--- src/rtl/uart_rx.sv ---
// uart_rx: memory-mapped 16x-oversampled UART receiver feeding an RX FIFO, with a level interrupt while data is pending.
// Optional build macro UART_RX_PARITY_EN switches the frame to 8E1 and adds sticky parity_err in STATUS[9].
module uart_rx #(
  parameter logic [31:0] BASE_ADDR  = 32'h2000_0100,
  parameter logic [15:0] BAUD_DIV   = 16'd54,
  parameter int          FIFO_DEPTH = 16
) (
  input  logic        clk,
  input  logic        rst,
  input  logic [31:0] addr,
  input  logic [31:0] write_data,
  input  logic        write_enable,
  input  logic        read_enable,
  output logic [31:0] read_data,
  output logic        rx_valid,
  input  logic        rx,
  output logic        rx_interrupt
);
  localparam int PW = $clog2(FIFO_DEPTH);
  localparam int CW = PW + 1;

  localparam logic [2:0] S_IDLE   = 3'd0;
  localparam logic [2:0] S_START  = 3'd1;
  localparam logic [2:0] S_DATA   = 3'd2;
  localparam logic [2:0] S_PARITY = 3'd3;
  localparam logic [2:0] S_STOP   = 3'd4;
  localparam logic [2:0] S_BREAK  = 3'd5;
`ifdef UART_RX_PARITY_EN
  localparam logic [2:0] S_AFTER_DATA = S_PARITY;
`else
  localparam logic [2:0] S_AFTER_DATA = S_STOP;
`endif

  logic          rx_meta_q, rx_s_q, irq_q;
  logic [15:0]   div_q, div_d, tick_cnt_q, tick_cnt_d;
  logic [2:0]    state_q, state_d, b_cnt_q, b_cnt_d;
  logic [3:0]    s_cnt_q, s_cnt_d;
  logic [7:0]    shift_q, shift_d;
  logic [7:0]    mem_q [FIFO_DEPTH];
  logic [PW-1:0] wr_ptr_q, wr_ptr_d, rd_ptr_q, rd_ptr_d;
  logic [CW-1:0] count_q, count_d;
  logic          ovr_q, ovr_d, ferr_q, ferr_d, perr_q, perr_d, pbad_q, pbad_d;
  logic          hit, wr_hit, div_wr, stat_wr, tick, push, do_push, pop, full, not_empty;
  logic          set_ferr, set_perr, set_ovr;
  logic [31:0]   status, count_ext;
  logic          unused_bits;

  assign hit       = (addr[31:4] == BASE_ADDR[31:4]);
  assign rx_valid  = read_enable & hit;
  assign wr_hit    = write_enable & hit;
  assign div_wr    = wr_hit & (addr[3:2] == 2'd2);
  assign stat_wr   = wr_hit & (addr[3:2] == 2'd1);
  assign not_empty = (count_q != '0);
  assign full      = (count_q == CW'(FIFO_DEPTH));
  assign pop       = rx_valid & (addr[3:2] == 2'd0) & not_empty;
  assign count_ext = 32'(count_q);
  assign status    = {22'b0, perr_q, count_ext[4:0], ferr_q, ovr_q, full, not_empty};
  assign tick      = (tick_cnt_q == div_q - 16'd1);
  assign rx_interrupt = irq_q;
  assign unused_bits  = ^{addr[1:0], write_data[31:16], count_ext[31:5]};

  always_comb begin
    read_data = 32'b0;
    if (rx_valid) begin
      case (addr[3:2])
        2'd0:    read_data = not_empty ? {24'b0, mem_q[rd_ptr_q]} : 32'b0;
        2'd1:    read_data = status;
        2'd2:    read_data = {16'b0, div_q};
        default: read_data = 32'b0;
      endcase
    end
  end

  // A DIV write restarts the oversample phase so the new rate takes effect cleanly.
  always_comb begin
    div_d      = div_q;
    tick_cnt_d = tick ? 16'd0 : tick_cnt_q + 16'd1;
    if (div_wr) begin
      div_d      = (write_data[15:0] == 16'd0) ? 16'd1 : write_data[15:0];
      tick_cnt_d = 16'd0;
    end
  end

  always_comb begin
    state_d  = state_q;
    s_cnt_d  = s_cnt_q;
    b_cnt_d  = b_cnt_q;
    shift_d  = shift_q;
    pbad_d   = pbad_q;
    push     = 1'b0;
    set_ferr = 1'b0;
    set_perr = 1'b0;
    if (tick) begin
      case (state_q)
        S_IDLE: if (!rx_s_q) begin
          s_cnt_d = 4'd0;
          state_d = S_START;
        end
        S_START: if (s_cnt_q == 4'd7) begin
          if (rx_s_q) state_d = S_IDLE;
          else begin
            s_cnt_d = 4'd0;
            b_cnt_d = 3'd0;
            pbad_d  = 1'b0;
            state_d = S_DATA;
          end
        end else s_cnt_d = s_cnt_q + 4'd1;
        S_DATA: if (s_cnt_q == 4'd15) begin
          s_cnt_d          = 4'd0;
          shift_d[b_cnt_q] = rx_s_q;
          b_cnt_d          = b_cnt_q + 3'd1;
          if (b_cnt_q == 3'd7) state_d = S_AFTER_DATA;
        end else s_cnt_d = s_cnt_q + 4'd1;
`ifdef UART_RX_PARITY_EN
        S_PARITY: if (s_cnt_q == 4'd15) begin
          s_cnt_d = 4'd0;
          state_d = S_STOP;
          if ((^shift_q) != rx_s_q) begin
            pbad_d   = 1'b1;
            set_perr = 1'b1;
          end
        end else s_cnt_d = s_cnt_q + 4'd1;
`endif
        S_STOP: if (s_cnt_q == 4'd15) begin
          if (rx_s_q) begin
            push    = ~pbad_q;
            state_d = S_IDLE;
          end else begin
            set_ferr = 1'b1;
            state_d  = S_BREAK;
          end
        end else s_cnt_d = s_cnt_q + 4'd1;
        S_BREAK: if (rx_s_q) state_d = S_IDLE;
        default: state_d = S_IDLE;
      endcase
    end
  end

  // A pop frees the slot in the same edge, so a simultaneous push into a full FIFO is kept.
  always_comb begin
    do_push  = push & (~full | pop);
    set_ovr  = push & full & ~pop;
    wr_ptr_d = do_push ? wr_ptr_q + 1'b1 : wr_ptr_q;
    rd_ptr_d = pop ? rd_ptr_q + 1'b1 : rd_ptr_q;
    count_d  = count_q;
    if (do_push && !pop) count_d = count_q + 1'b1;
    if (pop && !do_push) count_d = count_q - 1'b1;
    ovr_d  = (ovr_q  & ~(stat_wr & write_data[2])) | set_ovr;
    ferr_d = (ferr_q & ~(stat_wr & write_data[3])) | set_ferr;
    perr_d = (perr_q & ~(stat_wr & write_data[9])) | set_perr;
  end

  always_ff @(posedge clk) begin
    if (rst) begin
      rx_meta_q  <= 1'b1;
      rx_s_q     <= 1'b1;
      div_q      <= BAUD_DIV;
      tick_cnt_q <= 16'd0;
      state_q    <= S_IDLE;
      s_cnt_q    <= 4'd0;
      b_cnt_q    <= 3'd0;
      shift_q    <= 8'd0;
      pbad_q     <= 1'b0;
      wr_ptr_q   <= '0;
      rd_ptr_q   <= '0;
      count_q    <= '0;
      ovr_q      <= 1'b0;
      ferr_q     <= 1'b0;
      perr_q     <= 1'b0;
      irq_q      <= 1'b0;
    end else begin
      rx_meta_q  <= rx;
      rx_s_q     <= rx_meta_q;
      div_q      <= div_d;
      tick_cnt_q <= tick_cnt_d;
      state_q    <= state_d;
      s_cnt_q    <= s_cnt_d;
      b_cnt_q    <= b_cnt_d;
      shift_q    <= shift_d;
      pbad_q     <= pbad_d;
      wr_ptr_q   <= wr_ptr_d;
      rd_ptr_q   <= rd_ptr_d;
      count_q    <= count_d;
      ovr_q      <= ovr_d;
      ferr_q     <= ferr_d;
      perr_q     <= perr_d;
      irq_q      <= not_empty;
    end
  end

  always_ff @(posedge clk) begin
    if (do_push) mem_q[wr_ptr_q] <= shift_q;
  end
endmodule

--- config.mk ---
export PLATFORM = asap7
export DESIGN_NAME = uart_rx
export DESIGN_NICKNAME = d
export VERILOG_FILES = /design/src/rtl/uart_rx.sv
export SDC_FILE = /design/constraint.sdc
export NUM_CORES = 1
export LEC_CHECK = 0
export BUFFER_PORTS_ARGS = -buffer_cell BUFx2_ASAP7_75t_R
export CAP_MARGIN = 10
export CORE_ASPECT_RATIO = 1.5
export CORE_MARGIN = 2
export CORE_UTILIZATION = 50
export CORNER = TC
export CTS_CLUSTER_DIAMETER = 5
export DETAILED_ROUTE_END_ITERATION = 7
export PLACE_DENSITY = 0.8
export SLEW_MARGIN = 20
export SYNTH_ARGS = -nofsm -noshare
export SYNTH_HDL_FRONTEND = slang
export SYNTH_SLANG_ARGS = --single-unit
--- constraint.sdc ---
# times in ps, capacitances in fF
create_clock -name clk -period 1265 [get_ports clk]
set_input_delay 126.5 -clock clk [delete_from_list [all_inputs] [get_ports clk]]
set_output_delay 126.5 -clock clk [all_outputs]
set_load 1 [all_outputs]
After elaboration in Yosys (flattened, before gate mapping) --
Memories as Yosys holds them, arrays and structs flattened. A register that Yosys moved wholly into a read port is not among the register bits. Cells that the tools add are included. Widths: inputs -> output; s select.
Operators by class: muxes and demuxes 39, equal/unequal tests 20, bitwise operators 23, add/sub/neg operators 8, magnitude comparators 2, reductions and logical operators 17
Operators with widths (number):
- $pmux 16 s3 | 1
- $mux 16 | 2
- $mux 3 | 10
- $eq 28x26->1 const B | 1
- $mux 4 | 6
- $add 16x1->16 const B | 1
- $eq 16x16->1 | 1
- $logic_not 16->1 | 1
- $ne 2x2->1 const B | 8
- $pmux 4 s4 | 1
- $sub 16x1->16 const B | 1
- $and 1x1->1 | 15
- $pmux 3 s5 | 1
- $add 4x1->4 const B | 3
- $mux 1 | 11
- $mux 5 | 2
- $eq 3x3->1 const B | 3
- $bwmux 8 | 1
- $mux 8 | 1
- $reduce_and 7->1 | 1
- $pmux 3 s2 | 1
- $reduce_and 3->1 | 2
- $add 5x1->5 const B | 1
- $eq 5x5->1 const B | 1
- other kinds (23) | 33
Storage, ports and cells: output and inout bits 34, register bits after elaboration 69, memory bits (writable) 128, memories 1, word-level logic and storage cells 125
Memories:
- mem_q | depth 16, bits a word 8, rd ports 1, clocked after memory_dff 1, wr ports 1, line 39 | logic [7:0] mem_q [FIFO_DEPTH];

Depth between registers and ports, before layout --
Gate-level depths: netlist of run 1.
depth after elaboration 9, depth in mapped cells 16, mapped depth without buffers 14

Least setup slack after synthesis of run 1 --
No wires, ideal clock.
kind input to register, from input addr[18], to register count_q[3], slack 736.1 ps, stages 14, buffers on the path 2, data required time 1247.0 ps, data arrival time 510.9 ps, cell sequence OR4x1 OR5x1 OR5x1 BUFx6f OR2x2 BUFx6f NOR2x1 FAx1 INVx1 FAx1 INVx1 AND3x1 OA21x2 OA21x2
Between the ends: longest elaborated chain between the ends 9, elaborated cells on any way between the ends 12
RTL lines:
- from (decl) | line 10 | input logic [31:0] addr,
- $eq 28x26->1 (*) | line 48 | assign hit = (addr[31:4] == BASE_ADDR[31:4]);
- $and 1x1->1 (*) | line 49 | assign rx_valid = read_enable & hit;
- $and 1x1->1 (*) (2 in series) | line 55 | assign pop = rx_valid & (addr[3:2] == 2'd0) & not_empty;
- $or 1x1->1 | line 141 | do_push = push & (~full | pop);
- $and 1x1->1 | line 141
- $logic_not 1->1 | line 147 | if (pop && !do_push) count_d = count_q - 1'b1;
- $logic_and 1x1->1 | line 147
- $mux 5 or $reduce_bool 2->1 (tied branches)
- to (signal assigned) | line 183 | count_q <= count_d;
- to (decl) | line 41 | logic [CW-1:0] count_q, count_d;
Every way passes the cells marked *; elsewhere a longest branch is shown, timed or not. A chain may end at the register's enable or synchronous reset.

==> impl_metrics.env, run 1 <==
export IMPL_status="completed"
export IMPL_cpPeakStageDelay_ps=143
export IMPL_cts_buffers=20
export IMPL_ys_warn_count=1
export IMPL_drv_slew=0
export IMPL_cp_arrival_ps=588
export IMPL_clkSinkCount=201
export IMPL_start_util=0.508
export IMPL_p_per_area_mw_per_mm2=2360
export IMPL_hold_buffers=0
export IMPL_cp_common_cell="OA211x2"
export IMPL_die_y_um=26.1
export IMPL_post_layout_nonfiller_instances=1474
export IMPL_timing_hold_ws_ps=46.1
export IMPL_syn2layout_area_growth_pct=6.52
export IMPL_grt_use_total=0.0794
export IMPL_fp_dieArea_um2=489
export IMPL_pwr_share_seq=0.464
export IMPL_grt_setup_unrepaired="no"
export IMPL_drtPass1Iterations=4
export IMPL_cp_max_fo=71
export IMPL_worstSetupStartpointType="flip-flop"
export IMPL_dp_hpwl_mm=2.39
export IMPL_drtAntennaViolNets=0
export IMPL_crit_chain="BUFx3 -> NAND2x1 -> OA211x2 -> OR3x1 -> AND3x1 -> OAI21x1 -> OA211x2 -> NOR2x1 -> BUFx2"
export IMPL_finalPower_mw=0.410
export IMPL_clockPowerShare=0.517
export IMPL_path_buf_inv=2
export IMPL_postCtsSetupBuffers=0
export IMPL_syn_inst=1306
export IMPL_cp_end_kind="primary output"
export IMPL_grt_max_degree=72
export IMPL_period_share=0.565
export IMPL_tightest_slew_ps=248
export IMPL_cts_tree="built"
export IMPL_setup_viol=0
export IMPL_skew_ps=9.71
export IMPL_totalWireLength_mm=3.30
export IMPL_power_frac_comb=0.018
export IMPL_p_sw_frac=0.215
export IMPL_ys_ff_latch=201
export IMPL_p_leak_nw=180
export IMPL_tns_ps=0
export IMPL_cts_root_buf="BUFx8"
export IMPL_cp_slowest_cell="DFFHQNx3"
export IMPL_finalHoldViolCount=0
export IMPL_synthesis_area_um2=163
export IMPL_post_route_drc_count=0
export IMPL_rows=81
export IMPL_route_m4_wl_um=273
export IMPL_crit_family="flip-flops"
export IMPL_via_count=11200
export IMPL_clock_latency_ps=89
export IMPL_diodes=0
export IMPL_coreArea_um2=320
export IMPL_drt_iter0_drc=271
export IMPL_grt_pass1_vias=10300
export IMPL_fmax_mhz=1400
export IMPL_port_buffer_count=68
export IMPL_overflow=0
export IMPL_ir_drop_v=0.00109
export IMPL_internal_power_mw=0.321
export IMPL_cap_violations=0
export IMPL_route_m3_wl_mm=1.82
export IMPL_cts_resized=0
export IMPL_die_w_um=18.7
export IMPL_syn_avg_cell_area_um2=0.125
export IMPL_fin_crit_ps=714
export IMPL_placed_area_um2=164
export IMPL_clock_path_buffers=3
export IMPL_cts_htree_levels=1
export IMPL_dp_cells=1439
export IMPL_via_per_inst=7.62
export IMPL_drive_gt1_frac=0.332
export IMPL_grt_pass1_wl_mm=5.13
export IMPL_synth_cell_types=37
export IMPL_critPathKind="flip-flop to primary output"
export IMPL_worstHoldPathType="flip-flop to flip-flop"
export IMPL_ios=103
export IMPL_crit_required_ps=1139
export IMPL_place_congestion=0.588
export IMPL_switchingPower_mw=0.0881
export IMPL_postLayoutCellArea_um2=173
export IMPL_path_clk_slew_ps=13
export IMPL_max_slew_margin=0.224
export IMPL_wl_per_cell_um=2.24
export IMPL_fin_nets=1370
export IMPL_synth_seq_area_share=0.360
export IMPL_wl_m2_mm=1.09
layout make-up:
| class | instances | area (µm²) |
|---|---|---|
| Sequential cell | 201 | 58.6 |
| Inverter | 119 | 5.21 |
| Fill cell | 1613 | 147 |
| Tap cell | 162 | 4.72 |
| Timing Repair Buffer | 73 | 5.39 |
| Multi-Input combinational cell | 868 | 89.8 |
| Tie cell | 16 | 0.700 |
| Clock inverter | 9 | 1.43 |
| Clock buffer | 26 | 7.42 |
cell families (layout without fill, tap and decap cells):
| family | count (synthesis) | count (layout) | share of synthesized area |
|---|---|---|---|
| other cells | 1 | 16 | 0.000269 |
| simple gates | 529 | 529 | 0.302 |
| flops | 201 | 201 | 0.360 |
| xor+xnor | 24 | 24 | 0.0237 |
| buf+inv | 236 | 227 | 0.0876 |
| fa+ha+maj | 2 | 2 | 0.00251 |
| compound gates | 313 | 313 | 0.224 |
registers in the layout, indices dropped and copies added, names as in the netlist, 3 cells and up, named ones only:
register,cells
wr_ptr_q,4
shift_q,8
rd_ptr_q,4
tick_cnt_q,16
s_cnt_q,4
mem_q,128
b_cnt_q,3
count_q,5
state_q,3
div_q,16
power groups by stage:
| stage | combinational [mW] | clock [mW] | sequential (mW) |
|---|---|---|---|
| after floorplan | 0.00518 | 0 | 0.195 |
| after global placement | 0.00742 | 0 | 0.195 |
| after detailed placement | 0.00750 | 0 | 0.195 |
| after CTS | 0.00750 | 0.213 | 0.190 |
| after global routing | 0.00799 | 0.220 | 0.190 |
| final | 0.00756 | 0.212 | 0.190 |
cell usage after synthesis:
| cell type | count | area share |
|---|---|---|
| OA21x2 | 43 | 0.027 |
| OA31x2 | 1 | 0.0013 |
| XNOR2x2 | 11 | 0.011 |
| NOR3x1 | 7 | 0.0069 |
| TIELOx1 | 1 | 0.00027 |
| BUFx6f | 5 | 0.0045 |
| NAND2x1 | 128 | 0.069 |
| OA222x2 | 1 | 0.0011 |
| FAx1 | 2 | 0.0025 |
| AOI22x1 | 1 | 0.00090 |
| OR3x1 | 62 | 0.033 |
| AO211x2 | 1 | 0.0014 |
| AOI211x1 | 8 | 0.0086 |
| AO21x1 | 18 | 0.0097 |
| BUFx3 | 10 | 0.0054 |
| OR5x2 | 10 | 0.0081 |
| NOR2x1 | 31 | 0.017 |
| AOI221x1 | 1 | 0.0013 |
| AO31x2 | 1 | 0.0014 |
| AND4x1 | 35 | 0.022 |
| OA211x2 | 87 | 0.062 |
| INVx1 | 119 | 0.032 |
| OR5x1 | 19 | 0.014 |
| OR4x1 | 16 | 0.010 |
| XOR2x2 | 13 | 0.013 |
| BUFx2 | 102 | 0.046 |
| NAND3x1 | 2 | 0.0020 |
| AND3x1 | 55 | 0.030 |
| OR2x2 | 19 | 0.010 |
| AO21x2 | 1 | 0.00063 |
| OAI21x1 | 18 | 0.013 |
| DFFHQNx1 | 201 | 0.36 |
| AND5x1 | 9 | 0.0065 |
| AND5x2 | 1 | 0.0018 |
| OA22x2 | 3 | 0.0027 |
| AOI21x1 | 129 | 0.092 |
| AND2x2 | 135 | 0.073 |
final timing paths:
check,from,end,slack [ps],cells past startpoint
worst max register to register,div_q[1]$_SDFFE_PP1P_,count_q[3]$_SDFFE_PP0P_,647,14
worst min-delay path,rx_meta_q$_SDFF_PP1_,rx_s_q$_SDFF_PP1_,46,1
worst min register to register,rx_meta_q$_SDFF_PP1_,rx_s_q$_SDFF_PP1_,46,1
worst max-delay path,flip-flop,read_data[1],551,9
per-stage QoR:
step / util / worst slack (ps)
CTS: 0.542 / 554
global route: 0.542 / 533
floorplan: - / 736
global placement: 0.514 / 647
finish: 0.542 / 551
detailed placement: 0.514 / 645
routing by layer:
layer | vias up | global-route usage | part of all wire
M2 | 6120 | 0.158 | 0.33
M1 | 4423 | - | -
M4 | 96 | 0.0157 | 0.083
M7 | - | 0 | 0
M3 | 594 | 0.186 | 0.55
M6 | 0 | 0 | 0
M5 | 0 | 0.0208 | 0.034
layout by cell type (no fill, tap or decap), types with 2 or more instances in the layout:
cell / n
AND2x2: 135
AND3x1: 55
AND4x1: 35
AND5x1: 9
AO21x1: 18
AOI211x1: 8
AOI21x1: 129
BUFx10: 3
BUFx16f: 18
BUFx2: 69
BUFx3: 5
BUFx8: 3
DFFHQNx1: 200
FAx1: 2
INVx1: 119
INVx5: 3
INVx6: 2
NAND2x1: 128
NAND3x1: 2
NOR2x1: 31
NOR3x1: 7
OA211x2: 87
OA21x2: 43
OA22x2: 3
OAI21x1: 18
OR2x2: 19
OR3x1: 62
OR4x1: 16
OR5x1: 19
OR5x2: 10
TIELOx1: 16
XNOR2x2: 11
XOR2x2: 13
(Power assumes the default switching activity.)
==> run 2, diff against run 1 <==
clock period = 720 ps   (was 1265 ps; I/O delays follow)
==> impl_metrics.env, run 2 (synthesis gave the netlist of run 1 again) <==
export IMPL_status="completed"
export IMPL_place_ws_ps=155
export IMPL_ios=103
export IMPL_setup_viol=0
export IMPL_cp_arrival_ps=530
export IMPL_cp_end_kind="primary output"
export IMPL_overflow=0
export IMPL_p_per_area_mw_per_mm2=4280
export IMPL_grt_pass1_vias=10300
export IMPL_drt_iter0_drc=252
export IMPL_diodes=0
export IMPL_crit_family="flip-flops"
export IMPL_cp_max_fo=67
export IMPL_final_common_cell="DFFHQNx1"
export IMPL_die_y_um=26.1
export IMPL_via_per_inst=7.59
export IMPL_max_slew_margin=0.282
export IMPL_clock_latency_ps=91
export IMPL_dp_hpwl_mm=2.41
export IMPL_route_m3_wl_mm=1.78
export IMPL_route_m4_wl_um=273
export IMPL_pwr_share_seq=0.445
export IMPL_wl_m2_mm=1.11
export IMPL_setup_slack_ps=118
export IMPL_highest_layer="M5"
export IMPL_p_leak_nw=183
export IMPL_fin_nets=1377
export IMPL_clockPowerShare=0.537
export IMPL_crit_chain="BUFx10 -> OA211x2 -> OR3x1 -> AND3x1 -> OR3x1 -> AND2x2 -> OA21x2 -> BUFx2"
export IMPL_die_w_um=18.7
export IMPL_cap_violations=0
export IMPL_worstHoldPathType="primary input to flip-flop"
export IMPL_tightest_slew_ps=230
export IMPL_grt_pass1_wl_mm=5.15
export IMPL_syn2layout_area_growth_pct=7.62
export IMPL_fp_dieArea_um2=489
export IMPL_dp_cells=1443
export IMPL_p_sw_frac=0.223
export IMPL_worstSetupStartpointType="flip-flop"
export IMPL_largest_registers="mem_q (128), div_q (16), tick_cnt_q (16)"
export IMPL_cts_resized=0
export IMPL_cts_root_buf="BUFx8"
export IMPL_largest_reg_flops=128
export IMPL_cts_htree_levels=1
export IMPL_rows=81
export IMPL_drv_slew=0
export IMPL_finalPower_mw=0.750
export IMPL_cts_tree="built"
export IMPL_port_buffer_count=68
export IMPL_post_route_drc_count=0
export IMPL_skew_ps=10.6
export IMPL_cp_common_cell="OR3x1"
export IMPL_coreArea_um2=320
export IMPL_clock_path_buffers=3
export IMPL_period_share=0.837
export IMPL_cpPeakStageDelay_ps=113
export IMPL_cts_buffers=22
export IMPL_post_layout_nonfiller_instances=1484
export IMPL_path_buf_inv=2
export IMPL_power_frac_comb=0.018
export IMPL_drive_gt1_frac=0.337
export IMPL_fmax_mhz=1660
export IMPL_grt_use_total=0.0795
export IMPL_tns_ps=0
export IMPL_cp_slowest_cell="DFFHQNx3"
export IMPL_critPathKind="flip-flop to primary output"
export IMPL_clkSinkCount=201
export IMPL_finalHoldViolCount=0
export IMPL_crit_required_ps=648
export IMPL_ir_drop_v=0.00191
export IMPL_grt_setup_unrepaired="no"
export IMPL_start_util=0.508
export IMPL_switchingPower_mw=0.168
export IMPL_via_count=11300
export IMPL_fin_crit_ps=602
export IMPL_totalWireLength_mm=3.30
export IMPL_regMostFlops="mem_q"
export IMPL_wl_per_cell_um=2.22
export IMPL_internal_power_mw=0.582
export IMPL_place_congestion=0.581
export IMPL_drtPass1Iterations=4
export IMPL_final_cell_mix="DFFHQNx1 (200), AND2x2 (135), AOI21x1 (129)"
export IMPL_drtAntennaViolNets=0
export IMPL_grt_max_degree=68
export IMPL_path_clk_slew_ps=13
[run 2: repair_timing]
action | CTS | global route
setup buffers | 0 | 0
hold buffers | 1 | 0
endpoints found under the hold margin | 1 | 0
[run 2: cell type report]
type | count | area, µm²
Tie cell | 16 | 0.700
Timing Repair Buffer | 78 | 5.93
Inverter | 119 | 5.21
Clock buffer | 29 | 7.96
Multi-Input combinational cell | 868 | 89.8
Sequential cell | 201 | 58.6
Clock inverter | 11 | 2.13
Fill cell | 1589 | 145
Tap cell | 162 | 4.72
[run 2: layer usage]
layer,track usage,vias to the layer above
M1,-,4440
M4,0.0165,95
M2,0.158,6136
M5,0.0247,0
M7,0,-
M3,0.183,590
M6,0,0
[run 2: worst paths after layout]
path,startpoint,endpoint,slack (ps),cells past startpoint
worst max-delay path,flip-flop,read_data[0],118,8
worst min-delay path,rx,rx_meta_q$_SDFF_PP1_,6,2
worst max register to register,div_q[1]$_SDFFE_PP1P_,count_q[3]$_SDFFE_PP0P_,153,15
worst min register to register,rx_meta_q$_SDFF_PP1_,rx_s_q$_SDFF_PP1_,46,1
[run 2: power by group through the flow]
stage          clock network [mW]  registers [mW]  logic [mW]
2_1_floorplan                   0           0.343     0.00900
3_3_place_gp                    0           0.343      0.0130
3_5_place_dp                    0           0.343      0.0131
4_1_cts                     0.405           0.334      0.0132
5_1_grt                     0.417           0.333      0.0141
6_report                    0.403           0.334      0.0134
[run 2: metrics by stage]
step	instance area, µm²	hold slack [ps]	util
CTS	175	3.64	0.547
global route	175	1.25	0.547
global placement	165	46.0	0.515
finish	175	5.57	0.547
floorplan	163	45.7	-
detailed placement	165	46.0	0.515
==> run 3, diff against run 2 <==
PLACE_DENSITY = 0.83   (was 0.8)
clock period = 550 ps   (was 720 ps; I/O delays follow)
==> impl_metrics.env, run 3 (synthesis gave the netlist of run 1 again) <==
export IMPL_postLayoutCoreUtil=0.554
export IMPL_wl_per_cell_um=2.28
export IMPL_cp_common_cell="OR3x1"
export IMPL_grt_pass1_wl_mm=5.37
export IMPL_cp_end_kind="primary output"
export IMPL_finalHoldViolCount=0
export IMPL_worstHoldEndpoint="perr_q$_SDFF_PP0_"
export IMPL_die_y_um=26.1
export IMPL_worstHoldPathType="primary input to flip-flop"
export IMPL_cts_htree_levels=1
export IMPL_cpPeakStageDelay_ps=70
export IMPL_drt_iter0_drc=258
export IMPL_die_w_um=18.7
export IMPL_cts_tree="built"
export IMPL_clockPowerShare=0.536
export IMPL_n_fill_cell=1536
export IMPL_wl_m2_mm=1.09
export IMPL_cp_max_fo=18
export IMPL_hold_path_depth=3
export IMPL_crit_chain="BUFx3 -> INVx1 -> OA211x2 -> OR3x1 -> AND3x1 -> OR3x1 -> AND2x2 -> OA21x2 -> BUFx2"
export IMPL_grt_use_total=0.0834
export IMPL_syn2layout_area_growth_pct=8.96
export IMPL_reg2reg_slack_ps=46
export IMPL_power_frac_comb=0.020
export IMPL_totalWireLength_mm=3.44
export IMPL_post_route_drc_count=0
export IMPL_final_common_cell="DFFHQNx1"
export IMPL_via_per_inst=7.60
export IMPL_drtPass1Iterations=4
export IMPL_fp_dieArea_um2=489
export IMPL_setup_viol=0
export IMPL_status="completed"
export IMPL_route_m4_wl_um=310
export IMPL_rows=81
export IMPL_fin_nets=1400
export IMPL_regMostFlops="mem_q"
export IMPL_start_util=0.508
export IMPL_dp_hpwl_mm=2.49
export IMPL_cts_root_buf="BUFx8"
export IMPL_coreArea_um2=320
export IMPL_drv_slew=0
export IMPL_clock_path_buffers=3
export IMPL_tns_ps=0
export IMPL_cp_arrival_ps=471
export IMPL_grt_setup_unrepaired="no"
export IMPL_period_share=0.957
export IMPL_p_per_area_mw_per_mm2=5550
export IMPL_ir_drop_v=0.00282
export IMPL_postCtsSetupBuffers=0
export IMPL_max_slew_margin=0.324
export IMPL_clock_latency_ps=92
export IMPL_internal_power_mw=0.766
export IMPL_cap_violations=0
export IMPL_grt_max_degree=36
export IMPL_timing_hold_ws_ps=5.01
export IMPL_cts_buffers=21
export IMPL_dp_cells=1455
export IMPL_diodes=0
export IMPL_largest_reg_flops=128
export IMPL_grt_pass1_vias=10600
export IMPL_path_buf_inv=3
export IMPL_worstSetupStartpointType="flip-flop"
export IMPL_fin_crit_ps=526
export IMPL_route_m3_wl_mm=1.92
export IMPL_switchingPower_mw=0.218
export IMPL_cp_slowest_cell="OA211x2"
export IMPL_place_congestion=0.593
export IMPL_overflow=0
export IMPL_pwr_share_seq=0.444
export IMPL_port_buffer_count=68
export IMPL_crit_family="buffers and inverters"
export IMPL_critPathKind="flip-flop to primary output"
export IMPL_drtAntennaViolNets=0
export IMPL_p_sw_frac=0.221
export IMPL_path_clk_slew_ps=14
export IMPL_via_count=11400
export IMPL_clkSinkCount=201
export IMPL_skew_ps=10.2
export IMPL_worstHoldStart="write_data[9]"
export IMPL_p_leak_nw=187
export IMPL_drive_gt1_frac=0.349
export IMPL_post_layout_nonfiller_instances=1506
export IMPL_fmax_mhz=1900
export IMPL_tightest_slew_ps=216
export IMPL_worstRegToRegCells=13
export IMPL_ios=103
export IMPL_r2r_end="count_q[3]$_SDFFE_PP0P_"
export IMPL_crit_required_ps=495
export IMPL_final_cell_mix="DFFHQNx1 (200), AND2x2 (135), AOI21x1 (129)"
export IMPL_r2r_start="s_cnt_q[0]$_SDFFE_PP0P_"
export IMPL_largest_registers="mem_q (128), div_q (16), tick_cnt_q (16)"
-- run 3: how the worst max path moves through the flow --
stage                          start                 endpoint  slack [ps]  depth (start not counted)
2_1_floorplan  div_q[1]$_SDFFE_PP1P_  count_q[3]$_SDFFE_PP0P_          35                         16
3_3_place_gp   div_q[0]$_SDFFE_PP0P_  count_q[3]$_SDFFE_PP0P_          53                         14
3_5_place_dp   div_q[0]$_SDFFE_PP0P_  count_q[3]$_SDFFE_PP0P_          51                         14
4_1_cts                    flip-flop             read_data[0]          30                          9
5_1_grt                    flip-flop             read_data[0]          16                          9
6_report                   flip-flop             read_data[0]          24                          9
-- run 3: cell type report --
cell class | count | area, µm² | area share
multi-input combinational | 868 | 89.8 | 0.507
sequential | 201 | 58.6 | 0.331
clock buffer | 28 | 7.98 | 0.0450
timing repair buffer | 102 | 7.98 | 0.0450
inverter | 119 | 5.22 | 0.0294
tap | 162 | 4.72 | 0.0266
clock inverter | 10 | 2.25 | 0.0127
tie | 16 | 0.700 | 0.00395
-- run 3: metal layers --
metal	share of wire	global-route usage	vias to the layer above
M3	0.56	0.196	670
M1	-	-	4485
M2	0.32	0.163	6163
M6	0	0	0
M5	0.035	0.0224	2
M4	0.090	0.0189	122
M7	0	0	-
-- run 3: repair_timing --
action,in CTS,in global routing
setup endpoints to repair,1,0
gates resized for setup,1,0
endpoints found under the hold margin,14,0
hold buffers,13,0
-- run 3: worst reg2reg max path, stage by stage, from the launching register on --
cell and delay (ps):
DFFHQNx1 68, OR3x1 49, OR2x2 33, OR5x1 65, INVx1 25, NAND3x1 20, NOR2x1 32, NOR2x1 31
FAx1 33, INVx1 22, FAx1 29, OA211x2 37, OA21x2 23, OA21x2 20
-- run 3: power groups by stage --
stage                     sequential (mW)  clock, mW  combinational, mW
final                               0.437      0.527             0.0196
after global routing                0.436      0.543             0.0205
after CTS                           0.437      0.529             0.0192
after detailed placement            0.449          0             0.0176
after global placement              0.449          0             0.0174
after floorplan                     0.449          0             0.0117
-- run 3: per-stage QoR --
step | instance area [µm²] | setup WS (ps) | power, mW
6_report | 177 | 23.9 | 0.984
5_1_grt | 177 | 15.7 | 0.999
4_1_cts | 177 | 29.6 | 0.985
3_5_place_dp | 166 | 50.8 | 0.466
3_3_place_gp | 166 | 53.2 | 0.466
2_1_floorplan | 163 | 35.3 | 0.460
